<file path="config.mk">
export PLATFORM = asap7
export DESIGN_NAME = gemm_ctrl
export DESIGN_NICKNAME = d
export VERILOG_FILES = /design/src/rtl/gemm_ctrl.sv
export SDC_FILE = /design/constraint.sdc
export NUM_CORES = 1
export LEC_CHECK = 0
export BUFFER_PORTS_ARGS = -buffer_cell BUFx2_ASAP7_75t_R
export CORE_MARGIN = 0.5
export CORE_UTILIZATION = 33
export CORNER = WC
export CTS_CLUSTER_DIAMETER = 40
export DETAILED_ROUTE_END_ITERATION = 7
export GPL_TIMING_DRIVEN = 1
export PLACE_DENSITY_LB_ADDON = 0.25
export SLEW_MARGIN = 20
export SYNTH_ARGS = -nofsm -noshare
export SYNTH_HDL_FRONTEND = slang
export SYNTH_SLANG_ARGS = --single-unit
</file>
<file path="constraint.sdc">
# times in ps, capacitances in fF
create_clock -name iclk -period 500 [get_ports iclk]
set_input_delay 25 -clock iclk [delete_from_list [all_inputs] [get_ports iclk]]
set_output_delay 25 -clock iclk [all_outputs]
set_load 3 [all_outputs]
</file>
<file path="src/rtl/gemm_ctrl.sv">
// GEMM sequencer: walks (i, j, k), issues row-major A/B/C read addresses, drives the
// MAC enable/clear strobes through a RD_LAT-deep delay line and writes each result.
// Optional build macro GEMM_CTRL_PERF_CNT_EN adds a saturating 32-bit busy-cycle counter.
module gemm_ctrl #(
    parameter int unsigned MATRIX_HEIGHT = 4,
    parameter int unsigned MATRIX_WIDTH  = 4,
    parameter int unsigned MATRIX_ADJUST = 4,
    parameter int unsigned RD_LAT        = 1,
    parameter int unsigned MAC_LAT       = 2,
    localparam int unsigned AW_A = (MATRIX_HEIGHT * MATRIX_ADJUST > 1) ?
                                   $clog2(MATRIX_HEIGHT * MATRIX_ADJUST) : 1,
    localparam int unsigned AW_B = (MATRIX_ADJUST * MATRIX_WIDTH > 1) ?
                                   $clog2(MATRIX_ADJUST * MATRIX_WIDTH) : 1,
    localparam int unsigned AW_C = (MATRIX_HEIGHT * MATRIX_WIDTH > 1) ?
                                   $clog2(MATRIX_HEIGHT * MATRIX_WIDTH) : 1
) (
    input  logic            iclk,
    input  logic            irst,
    input  logic            start,
    input  logic            abort,
    output logic            busy,
    output logic            done,
    output logic            mem_rd_en,
    output logic [AW_A-1:0] a_addr,
    output logic [AW_B-1:0] b_addr,
    output logic            c_rd_en,
    output logic [AW_C-1:0] c_addr,
    output logic            mac_en,
    output logic            mac_clr,
`ifdef GEMM_CTRL_PERF_CNT_EN
    output logic [31:0]     cycle_cnt,
`endif
    output logic            out_we,
    output logic [AW_C-1:0] out_addr
);

    localparam int unsigned M    = MATRIX_HEIGHT;
    localparam int unsigned N    = MATRIX_WIDTH;
    localparam int unsigned K    = MATRIX_ADJUST;
    localparam int unsigned DLEN = RD_LAT + MAC_LAT;
    localparam int unsigned IW   = (M > 1) ? $clog2(M) : 1;
    localparam int unsigned JW   = (N > 1) ? $clog2(N) : 1;
    localparam int unsigned KW   = (K > 1) ? $clog2(K) : 1;
    localparam int unsigned DW   = (DLEN > 1) ? $clog2(DLEN) : 1;

    typedef enum logic [2:0] {
        StIdle,
        StIssue,
        StDrain,
        StWrite,
        StDone
    } state_e;

    state_e              state_q, state_d;
    logic [IW-1:0]       i_q, i_d;
    logic [JW-1:0]       j_q, j_d;
    logic [KW-1:0]       k_q, k_d;
    logic [DW-1:0]       drn_q, drn_d;
    logic [RD_LAT-1:0]   en_dly_q;
    logic [RD_LAT-1:0]   clr_dly_q;
    logic                kill;

    // Abort only matters once a GEMM is running; in IDLE it simply blocks start.
    assign kill = abort && (state_q != StIdle);

    // State and index registers.
    always_ff @(posedge iclk) begin
        if (irst) begin
            state_q <= StIdle;
            i_q     <= '0;
            j_q     <= '0;
            k_q     <= '0;
            drn_q   <= '0;
        end else begin
            state_q <= state_d;
            i_q     <= i_d;
            j_q     <= j_d;
            k_q     <= k_d;
            drn_q   <= drn_d;
        end
    end

    // Next-state and index stepping.
    always_comb begin
        state_d = state_q;
        i_d     = i_q;
        j_d     = j_q;
        k_d     = k_q;
        drn_d   = drn_q;
        unique case (state_q)
            StIdle: begin
                if (start && !abort) begin
                    state_d = StIssue;
                    i_d     = '0;
                    j_d     = '0;
                    k_d     = '0;
                end
            end
            StIssue: begin
                if (k_q == KW'(K - 1)) begin
                    state_d = StDrain;
                    k_d     = '0;
                    drn_d   = '0;
                end else begin
                    k_d = k_q + 1'b1;
                end
            end
            StDrain: begin
                if (drn_q == DW'(DLEN - 1)) begin
                    state_d = StWrite;
                end else begin
                    drn_d = drn_q + 1'b1;
                end
            end
            StWrite: begin
                k_d = '0;
                if (i_q == IW'(M - 1) && j_q == JW'(N - 1)) begin
                    state_d = StDone;
                end else begin
                    state_d = StIssue;
                    if (j_q == JW'(N - 1)) begin
                        j_d = '0;
                        i_d = i_q + 1'b1;
                    end else begin
                        j_d = j_q + 1'b1;
                    end
                end
            end
            StDone: begin
                state_d = StIdle;
                i_d     = '0;
                j_d     = '0;
            end
            default: state_d = StIdle;
        endcase
        if (kill) begin
            state_d = StIdle;
            i_d     = '0;
            j_d     = '0;
            k_d     = '0;
            drn_d   = '0;
        end
    end

    // Read-to-MAC delay line; flushed on abort so nothing reaches the accumulator.
    always_ff @(posedge iclk) begin
        if (irst || kill) begin
            en_dly_q  <= '0;
            clr_dly_q <= '0;
        end else begin
            en_dly_q[0]  <= mem_rd_en;
            clr_dly_q[0] <= c_rd_en;
            for (int n = 1; n < int'(RD_LAT); n++) begin
                en_dly_q[n]  <= en_dly_q[n-1];
                clr_dly_q[n] <= clr_dly_q[n-1];
            end
        end
    end

    // Outputs decoded from state; addresses forced to 0 while their strobe is low.
    always_comb begin
        busy      = (state_q != StIdle);
        done      = (state_q == StDone);
        mem_rd_en = (state_q == StIssue);
        c_rd_en   = mem_rd_en && (k_q == '0);
        out_we    = (state_q == StWrite);
        mac_en    = en_dly_q[RD_LAT-1];
        mac_clr   = clr_dly_q[RD_LAT-1];
        a_addr    = '0;
        b_addr    = '0;
        c_addr    = '0;
        out_addr  = '0;
        if (mem_rd_en) begin
            a_addr = AW_A'(32'(i_q) * K + 32'(k_q));
            b_addr = AW_B'(32'(k_q) * N + 32'(j_q));
        end
        if (c_rd_en) begin
            c_addr = AW_C'(32'(i_q) * N + 32'(j_q));
        end
        if (out_we) begin
            out_addr = AW_C'(32'(i_q) * N + 32'(j_q));
        end
    end

`ifdef GEMM_CTRL_PERF_CNT_EN
    logic [31:0] cnt_q;

    // Busy-cycle counter: cleared on accepted start, saturates, holds when idle.
    always_ff @(posedge iclk) begin
        if (irst) begin
            cnt_q <= '0;
        end else if (state_q == StIdle && start && !abort) begin
            cnt_q <= '0;
        end else if (busy && cnt_q != '1) begin
            cnt_q <= cnt_q + 1'b1;
        end
    end

    assign cycle_cnt = cnt_q;
`endif

endmodule
</file>
# After elaboration in Yosys (flattened, before gate mapping)
# Index checks and enable logic that the tools add are counted.
totals:
  mem_bits_rw: 0
  output_inout_bits: 23
  latch_bits: 0
  mem_bits_ro: 0
  regBits: 13
  mem_count: 0
  wordCells: 67
classes:
  reduce_logical: 18
  n_addsub: 7
  n_eq_ne: 14
  n_shift: 0
  n_bitwise: 0
  div: 0
  n_lt_le_gt_ge: 0
  mul: 0
  muxes: 21
ops:
  columns: ["cell", "n"]
  rows:
  - ["2-bit case mux with 3 select lines", 3]
  - ["2-bit 2-to-1 mux", 8]
  - ["4-bit 2-to-1 mux", 4]
  - ["4-bit by 2-bit adder with 4-bit output", 3]
  - ["3-bit 2-to-1 mux", 4]
  - ["3-bit case mux with 4 select lines", 1]
  - ["3-bit AND reduction", 3]
  - ["3-bit nonzero test", 3]
  - ["2-bit by 1-bit adder with 2-bit output, second input constant", 4]
  - ["2-bit == test, second input constant", 4]
  - ["2-bit != test, second input constant", 4]
  - ["3-bit by 2-bit == test with 1-bit output, second input constant", 2]
  - ["1-bit logical AND", 4]
  - ["2-bit by 1-bit != test with 1-bit output, second input constant", 2]
  - ["2-bit case mux with 2 select lines", 1]
  - ["4-bit AND reduction", 1]
  - ["3-bit by 1-bit == test with 1-bit output, second input constant", 1]
  - ["3-bit == test, second input constant", 1]
  - ["3-bit zero test", 1]
  - ["2-bit zero test", 1]
  - ["2-bit AND reduction", 1]
  - ["2-bit nonzero test", 1]
  - ["2-bit OR reduction", 1]
  - ["1-bit zero test", 1]
  - ["1-bit logical OR", 1]

# Logic depth before layout (Yosys ltp)
# Gate-level depths: netlist of the first run.
logic_depth:
  ltp_word: 4
  depth_mapped: 7
  depth_no_buf: 6

# Worst setup path after synthesis of the first run
# OpenSTA, ideal clock, no wires.
synth_timing:
  path_type: "reg-to-reg"
  from: "register j_q[1]"
  to: "register i_q[1]"
  t_required_ps: 472.7
  synth_period_minus_slack_ps: 381.3
  slack_ps: 118.7
  path_buffers: 2
  stages_incl_launch_ff: 8
  setup_ps: 27.3
  t_arrival_ps: 353.9
  path_cell_list: "DFFHQNx1 -> BUFx6f -> OR4x1 -> AND4x1 -> OA33x2 -> OAI21x1 -> AO32x1 -> BUFx3"
synth_via:
  elab_chain_len: 4
synth_lines:
  columns: ["item", "line", "rtl"]
  rows:
  - ["start: declaration", "56", "logic [JW-1:0] j_q, j_d;"]
  - ["start signal: assignment", "77", "j_q <= j_d;"]
  - ["2-bit == test (*)", "117, 121", null]
  - ["1-bit logical AND", "117", "if (i_q == IW'(M - 1) && j_q == JW'(N - 1)) begin"]
  - ["2-bit != test (no line)", null, null]
  - ["4-bit AND reduction (no line) (*)", null, null]
  - ["end signal: assignment", "76", "i_q <= i_d;"]
  - ["end: declaration", "55", "logic [IW-1:0] i_q, i_d;"]
# Mark *: on every way between the ends. The rest lies on a longest branch, timed or not.
# A chain may end at the register's enable or synchronous reset.

# Worst setup path in the final report of the first run
layout_timing:
  from: "register state_q[2]"
  to: "output port c_addr[3]"
layout_via:
  elab_chain_len: 3
layout_lines:
  columns: ["item", "line", "rtl"]
  rows:
  - ["start: declaration", "54", "state_e state_q, state_d;"]
  - ["start signal: assignment", "69", "state_q <= StIdle;"]
  - ["start signal: assignment", "75", "state_q <= state_d;"]
  - ["3-bit by 1-bit == test with 1-bit output", "164", "mem_rd_en = (state_q == StIssue);"]
  - ["1-bit logical AND", "165", "c_rd_en = mem_rd_en && (k_q == '0);"]
  - ["4-bit 2-to-1 mux", "177", "if (c_rd_en) begin"]
  - ["end: declaration", "27", "output logic [AW_C-1:0] c_addr,"]
# Every way passes these cells.

==> results of run 1 <==
## cell families after synthesis
| group | count (synthesis) | share of synthesized area (%) |
|---|---|---|
| compound gates | 19 | 17.2 |
| flops | 13 | 30.5 |
| simple gates | 51 | 38.0 |
| buf+inv | 29 | 14.3 |
## report_power, final
| group | total, W | switching (W) | leakage (nW) | internal [W] |
|---|---|---|---|---|
| logic | 0.00000791 | 0.00000443 | 177 | 0.00000330 |
| registers | 0.0000257 | 0.000000790 | 33.1 | 0.0000249 |
| clock network | 0.0000144 | 0.00000807 | 3.77 | 0.00000631 |
| total | 0.0000480 | 0.0000133 | 214 | 0.0000345 |
## critical path: cells and delay by family, from the launching register on
| family | cells | cell delay, ps |
|---|---|---|
| DFF | 1 | 120 |
| and+or+nand+nor | 4 | 184 |
| buffers and inverters | 1 | 40 |
## placed cells by master (no fill, tap or decap), drive strengths merged, types with 2 or more instances in the layout
master	netlist	layout
AND2	13	13
AND3	7	7
AO32	2	2
AO21	3	3
OAI21	2	2
DFFHQN	13	13
AND5	2	2
OR4	2	2
OA21	5	5
NAND2	6	6
AND4	4	4
BUF	10	31
OA211	3	3
AOI21	2	2
INV	19	19
NOR2	9	9
OR3	7	7
## cell type report
type,instances,share of cell area (%)
Multi-Input combinational cell,70,45.6
Timing Repair Buffer,27,13.1
Tap cell,44,8.52
Sequential cell,13,25.2
Inverter,19,5.71
Clock buffer,4,1.94
## per-stage QoR
step | hold WS, ps | instances
CTS | 6.60 | 177
global route | 6.50 | 177
floorplan | 48.6 | 112
finish | 6.53 | 177
detailed placement | 80.2 | 173
global placement | 80.8 | 173
## flip-flops by register name (all words and copies together) (netlist names)
register	cells
state_q	3
drn_q	2
i_q	2
j_q	2
k_q	2
mac_clr	1
mac_en	1
## how the worst max path moves through the flow
stage                                to  slack (ps)  depth (start not counted)
floorplan           i_q[1]$_SDFFE_PP0P_         119                          7
global placement    i_q[1]$_SDFFE_PP0P_         106                          6
detailed placement  i_q[1]$_SDFFE_PP0P_         111                          5
CTS                           c_addr[3]          63                          5
global route                  c_addr[3]          46                          5
finish                        c_addr[3]          67                          5
## layer usage
layer,track usage (%),vias to the layer above
M1,-,410
M2,11.6,495
M3,11.9,57
M4,2.93,22
M5,3.20,0
M6,0,0
M7,0,-
==> flow_summary.toml, run 1 <==
[setup_path]
worstReg2RegEnd = "i_q[0]$_SDFFE_PP0P_"
reg2reg_setup_slack_ps = 108
worstPathMaxFanout = 7
regToRegStartpoint = "state_q[1]$_SDFFE_PP0P_"
cp_data_arrival_time_ps = 408
max_stage_delay_ps = 120
startpoint_type = "flip-flop"
crit_path_end_kind = "output port"
reg2regPathDepth = 5
cp_slowest_cell = "DFFHQNx1"
path_cells = "NAND2x1, OR2x2, OR3x1, NOR2x1, BUFx2"
critPathLaunch = "state_q[2]$_SDFFE_PP0P_"
cp.required_ps = 475
critPathKind = "reg2out"

[synthesis]
synthArstFlopShare_pct = 0
syn_avg_cell_area_um2 = 0.111
synth_flop_cell = "DFFHQNx1"
synth-seq-cells = 13
synthCells = 112
netlist.area_leader.share_pct = 30.5
synth_most_common_cell = "INVx1"
synth_area_um2 = 12.4
yosys-top-cells-count = "INVx1 (17), DFFHQNx1 (13), AND2x2 (11)"
yosysTopAreaCell = "DFFHQNx1"
synth_nets = 116
yosysSeqAreaShare_pct = 30.5
yosysWarnings = 1
synth_area_leaders = "DFFHQNx1 (30%), AND2x2 (7.7%), NOR2x1 (6.3%), INVx1 (6.0%), AND3x1 (4.9%)"
synth.distinct_cells = 25

[global_route]
grt_max_degree = 14
grt_pass1_vias = 907
grt_pass1_wl_um = 375
grt_usage_pct = 6.04
overflow = 0

[power]
vdd_drop_max_mv = 0.984
finalPower_w = 0.0000480
p_per_area_mw_per_mm2 = 3190
leakagePower_nw = 214

[detailed_routing]
ant_nets = 0
firstDrtPassIters = 2
dr_wl_m4_um = 16
routed-wl-m3_um = 110
viasPerCell = 5.56
num_vias = 984
drt_iter0_markers = 26
drt-total-wl_um = 224
wl_m2_um = 83
wire_per_inst_um = 1.27
route.top_layer_used = "M5"
drc = 0

[sta]
max_freq_mhz = 2310
skew_ps = 4.16
finalSetupViolCount = 0
max_slew_margin_pct = 60.3
finalHoldViolCount = 0
period_share_pct = 86.6
fin_crit_ps = 433
maxSlewViolCount = 0
worst_pin_slew_ps = 127
tns_ps = 0
fin_ws_ps = 67.1
rsz0062_at_grt = "no"

[placed_design]
post_dp_cell_area_um2 = 14.8
routabilityCongestion = 0.472
portBuffers = 26
dp_hpwl_um = 175
pre_cts_slack_ps = 111

[cells_and_area]
n_fill_cell = 192
regArea_um2 = 3.79
fin_util_pct = 41.9
final_area_um2 = 15.1
final_nets = 138
multi_input_area_um2 = 6.87
synthToLayoutAreaGrowth_pct = 21.1
layout-drive-gt1-share_pct = 42.1
antenna_cells = 0

[die]
dieArea_um2 = 51.0
floorplan.initialDensity_pct = 34.6
die_w_um = 7.14
die_y_um = 7.14
io_pins = 27
rows = 22
core_region_area_um2 = 35.9

[cts]
postCtsSetupBuffers = 0
root_buffer = "BUFx2"
clk_pin_slew_ps = 38
ctsResizeCount = 0
cts_tree = "done"
cts_buffers = 3
htreeDepth = 1
clock-sinks = 13
max-clock-path-buffers = 2
clk_latency_ps = 62
holdBufCountCts = 0

[run_status]
status = "finished, final reports clean"

[min_path]
min_from = "irst"
hold_end = "mac_clr$_SDFF_PP0_"
min_path_cells = 3
hold_path.class = "in2reg"

[job]
drv_cap = 0
Note: power is estimated with default switching activity, not from simulation.
==> inputs of run 2 (changes only) <==
CORE_UTILIZATION = 39   (was 33)
==> flow_summary.toml, run 2 (synthesis gave the netlist of run 1 again) <==
[die]
die_w_um = 6.65
rows = 20
core_region_area_um2 = 30.0
floorplan.initialDensity_pct = 41.4
die_y_um = 6.65
dieArea_um2 = 44.2
io_pins = 27

[placed_design]
portBuffers = 26
routabilityCongestion = 0.499
dp_cells = 169
pre_cts_slack_ps = 110
dp_hpwl_um = 178
post_dp_cell_area_um2 = 14.7

[setup_path]
cp_slowest_cell = "DFFHQNx1"
path_cells = "OR2x2, OR3x1, NOR2x1, BUFx2"
crit_path_end_kind = "output port"
reg2reg_setup_slack_ps = 106
worstReg2RegEnd = "i_q[1]$_SDFFE_PP0P_"
cp.required_ps = 475
regToRegStartpoint = "state_q[0]$_SDFFE_PP0P_"
cp_num_buf_inv = 1
crit_family = "simple AND/OR/NAND/NOR gates"
reg2regPathDepth = 5
startpoint_type = "flip-flop"
critPathKind = "reg2out"
cp_data_arrival_time_ps = 413
max_stage_delay_ps = 137
worstPathMaxFanout = 13

[sta]
max_freq_mhz = 2290
finalSetupViolCount = 0
skew_ps = 6.32
max_slew_margin_pct = 57.9
fin_crit_ps = 438
period_share_pct = 87.5
holdWs_ps = 5.36
worst_pin_slew_ps = 135
finalHoldViolCount = 0
fin_ws_ps = 62.5
maxSlewViolCount = 0
tns_ps = 0
rsz0062_at_grt = "no"

[cells_and_area]
final_nets = 138
layout_commonest_cell = "BUFx2"
final_cell_mix = "BUFx2 (30), INVx1 (17), DFFHQNx1 (13), AND2x2 (11), NOR2x1 (9)"
instances_no_fill = 173
layout-drive-gt1-share_pct = 42.1
final_area_um2 = 15.1
synthToLayoutAreaGrowth_pct = 21.2
largest_register = "state_q"
largest_reg_flops = 3
antenna_cells = 0

[detailed_routing]
wire_per_inst_um = 1.36
firstDrtPassIters = 2
drt_iter0_markers = 11
viasPerCell = 5.72
ant_nets = 0
drc = 0
drt-total-wl_um = 235
num_vias = 989

[global_route]
grt_usage_pct = 6.74
grt_pass1_vias = 881
grt_max_degree = 14
overflow = 0
grt_pass1_wl_um = 367

[cts]
clk_pin_slew_ps = 44
holdBufCountCts = 0
ctsResizeCount = 0
htreeDepth = 1
cts_tree = "done"
clock-sinks = 13
postCtsSetupBuffers = 0
root_buffer = "BUFx2"
clk_latency_ps = 64
cts_buffers = 3
max-clock-path-buffers = 2

[power]
clkPwrFrac_pct = 37.3
combPwrFrac_pct = 14.8
p_per_area_mw_per_mm2 = 3570
leakagePower_nw = 217
p_sw_share_pct = 26.2
p_int_w = 0.0000395
vdd_drop_max_mv = 2.15
p_sw_w = 0.0000141
seqPwrFrac_pct = 47.9

[min_path]
hold_path.class = "in2reg"
min_path_cells = 3
hold_end = "mac_clr$_SDFF_PP0_"
min_from = "irst"

[job]
drv_cap = 0

[run_status]
status = "finished, final reports clean"
## run 2: cell type report
class | count | area (µm²)
Inverter | 19 | 0.860
Timing Repair Buffer | 27 | 1.97
Fill cell | 174 | 15.0
Tap cell | 40 | 1.17
Clock buffer | 4 | 0.423
Multi-Input combinational cell | 70 | 6.87
Sequential cell | 13 | 3.79
## run 2: worst max path at each step
stage                                  from             endpoint  slack [ps]  depth (start not counted)
finish              state_q[0]$_SDFFE_PP0P_            c_addr[2]          62                          4
global route        state_q[0]$_SDFFE_PP0P_            c_addr[2]          49                          4
CTS                 state_q[0]$_SDFFE_PP0P_            c_addr[2]          66                          4
detailed placement  state_q[0]$_SDFFE_PP0P_  i_q[0]$_SDFFE_PP0P_         110                          5
global placement        j_q[1]$_SDFFE_PP0P_  i_q[1]$_SDFFE_PP0P_         115                          5
floorplan               j_q[1]$_SDFFE_PP0P_  i_q[1]$_SDFFE_PP0P_         119                          7
## run 2: tightest hold or removal path, stage by stage
cell	delay, ps
BUFx2	23
AO21x1	31
NOR2x1	17
## run 2: metal layers
metal,vias up,GRT usage (%),wire length [µm]
M7,-,0,0
M1,410,-,-
M6,0,0,0
M2,496,14.9,95
M3,61,12.0,107
M4,22,2.16,15
M5,0,4.44,16
## run 2: metrics by stage
| stage | power (W) | utilization, % |
|---|---|---|
| global route | 0.0000552 | 50.2 |
| global placement | 0.0000347 | 48.8 |
| finish | 0.0000538 | 50.2 |
| CTS | 0.0000539 | 50.2 |
| floorplan | 0.0000336 | - |
| detailed placement | 0.0000347 | 48.8 |
## run 2: power by group through the flow
| stage | clock network [W] | registers (W) | logic, W |
|---|---|---|---|
| final | 0.0000201 | 0.0000258 | 0.00000798 |
| after global routing | 0.0000210 | 0.0000258 | 0.00000835 |
| after global placement | 0 | 0.0000267 | 0.00000796 |
| after detailed placement | 0 | 0.0000268 | 0.00000797 |
| after floorplan | 0 | 0.0000264 | 0.00000725 |
| after CTS | 0.0000202 | 0.0000257 | 0.00000799 |
==> inputs of run 3 (changes only) <==
RECOVER_POWER = 50   (was default)
==> flow_summary.toml, run 3 (synthesis gave the netlist of run 1 again) <==
[run_status]
status = "finished, final reports clean"

[global_route]
grt.m2_usage_pct = 14.9
overflow = 0
gr-max-usage-layer = "M2"
grt_pass1_vias = 881
use_m4_pct = 2.16
grt_usage_pct = 6.74
grt_max_degree = 14
grt_pass1_wl_um = 367
use_m3_pct = 12.0

[sta]
finalSetupViolCount = 0
max_slew_margin_pct = 58.0
worst_pin_slew_ps = 134
period_share_pct = 86.8
skew_ps = 6.33
tns_ps = 0
fin_crit_ps = 434
max_freq_mhz = 2300
maxSlewViolCount = 0
holdWs_ps = 5.09
rsz0062_at_grt = "no"
finalHoldViolCount = 0

[cells_and_area]
regArea_um2 = 3.79
largest_reg_flops = 3
n_fill_cell = 173
multi_input_area_um2 = 6.81
layout_commonest_cell = "BUFx2"
final_nets = 138
layout-drive-gt1-share_pct = 41.4
largest_register = "state_q"
synthToLayoutAreaGrowth_pct = 20.6
final_cell_mix = "BUFx2 (30), INVx1 (18), DFFHQNx1 (13), AND2x2 (12), NOR2x1 (9)"
antenna_cells = 0

[cts]
postCtsSetupBuffers = 0
max-clock-path-buffers = 2
clock-sinks = 13
holdBufCountCts = 0
cts_buffers = 3
clk_latency_ps = 64
ctsResizeCount = 0
htreeDepth = 1
root_buffer = "BUFx2"
clk_pin_slew_ps = 44
cts_tree = "done"

[die]
floorplan.initialDensity_pct = 41.4
die_y_um = 6.65
io_pins = 27
core_region_area_um2 = 30.0
dieArea_um2 = 44.2
die_w_um = 6.65
rows = 20

[setup_path]
cp.required_ps = 475
startpoint_type = "flip-flop"
cp_data_arrival_time_ps = 409
worstPathMaxFanout = 13
crit_path_end_kind = "output port"
critPathLaunch = "state_q[0]$_SDFFE_PP0P_"
critPathKind = "reg2out"
regToRegStartpoint = "j_q[1]$_SDFFE_PP0P_"

[detailed_routing]
drt-total-wl_um = 233
num_vias = 977
wire_per_inst_um = 1.35
firstDrtPassIters = 2
ant_nets = 0
drc = 0
viasPerCell = 5.65
drt_iter0_markers = 11

[min_path]
hold_path.class = "in2reg"
min_from = "irst"

[power]
p_per_area_mw_per_mm2 = 3580
leakagePower_nw = 214
vdd_drop_max_mv = 2.15

[placed_design]
portBuffers = 26
dp_hpwl_um = 178
routabilityCongestion = 0.499

[job]
drv_cap = 0
==> run 3: cell count changes in the layout (fill, tap and decap cells not counted) <==
cell,change
AND2x4,-1
INVx2,-1
INVx1,+1
AND2x2,+1
==> run 3: stage by stage <==
step | total power, W | utilization, % | setup slack [ps] | instance area [µm²] | std cells
floorplan | 0.0000336 | - | 119 | 12.4 | 112
global placement | 0.0000347 | 48.8 | 115 | 14.7 | 169
detailed placement | 0.0000347 | 48.8 | 110 | 14.7 | 169
CTS | 0.0000539 | 50.2 | 65.6 | 15.1 | 173
global route | 0.0000551 | 50.0 | 52.4 | 15.0 | 173
finish | 0.0000537 | 50.0 | 65.9 | 15.0 | 173
==> run 3: final timing paths <==
kind	end	cells past startpoint	slack, ps
worst max-delay path	c_addr[2]	4	66
worst min-delay path	mac_clr$_SDFF_PP0_	3	5
worst max register to register	i_q[1]$_SDFFE_PP0P_	5	106
worst min register to register	drn_q[1]$_SDFFE_PP0P_	2	116
==> run 3: final cells by class <==
cell class | instances | share of cell area (%)
inverters | 19 | 5.64
flip-flops and latches | 13 | 25.3
repair buffers | 27 | 13.1
well taps | 40 | 7.77
clock buffers | 4 | 2.82
multi-input cells | 70 | 45.4
==> run 3: power breakdown <==
| part | total (W) | switching, W | internal (W) | leakage [nW] |
|---|---|---|---|---|
| clock network | 0.0000200 | 0.00000870 | 0.0000113 | 7.07 |
| logic | 0.00000791 | 0.00000444 | 0.00000329 | 174 |
| registers | 0.0000258 | 0.000000844 | 0.0000249 | 33.1 |
==> run 3: critical path, stage by stage, from the launching register on <==
cell	delay, ps
DFFHQNx1	137
OR2x2	69
OR3x1	66
NOR2x1	30
BUFx2	41
==> run 3: routing by layer <==
layer  wire [µm]  up-vias
M1             -      410
M3           105       51
M6             0        0
M2            96      494
M5            16        0
M7             0        -
M4            14       22
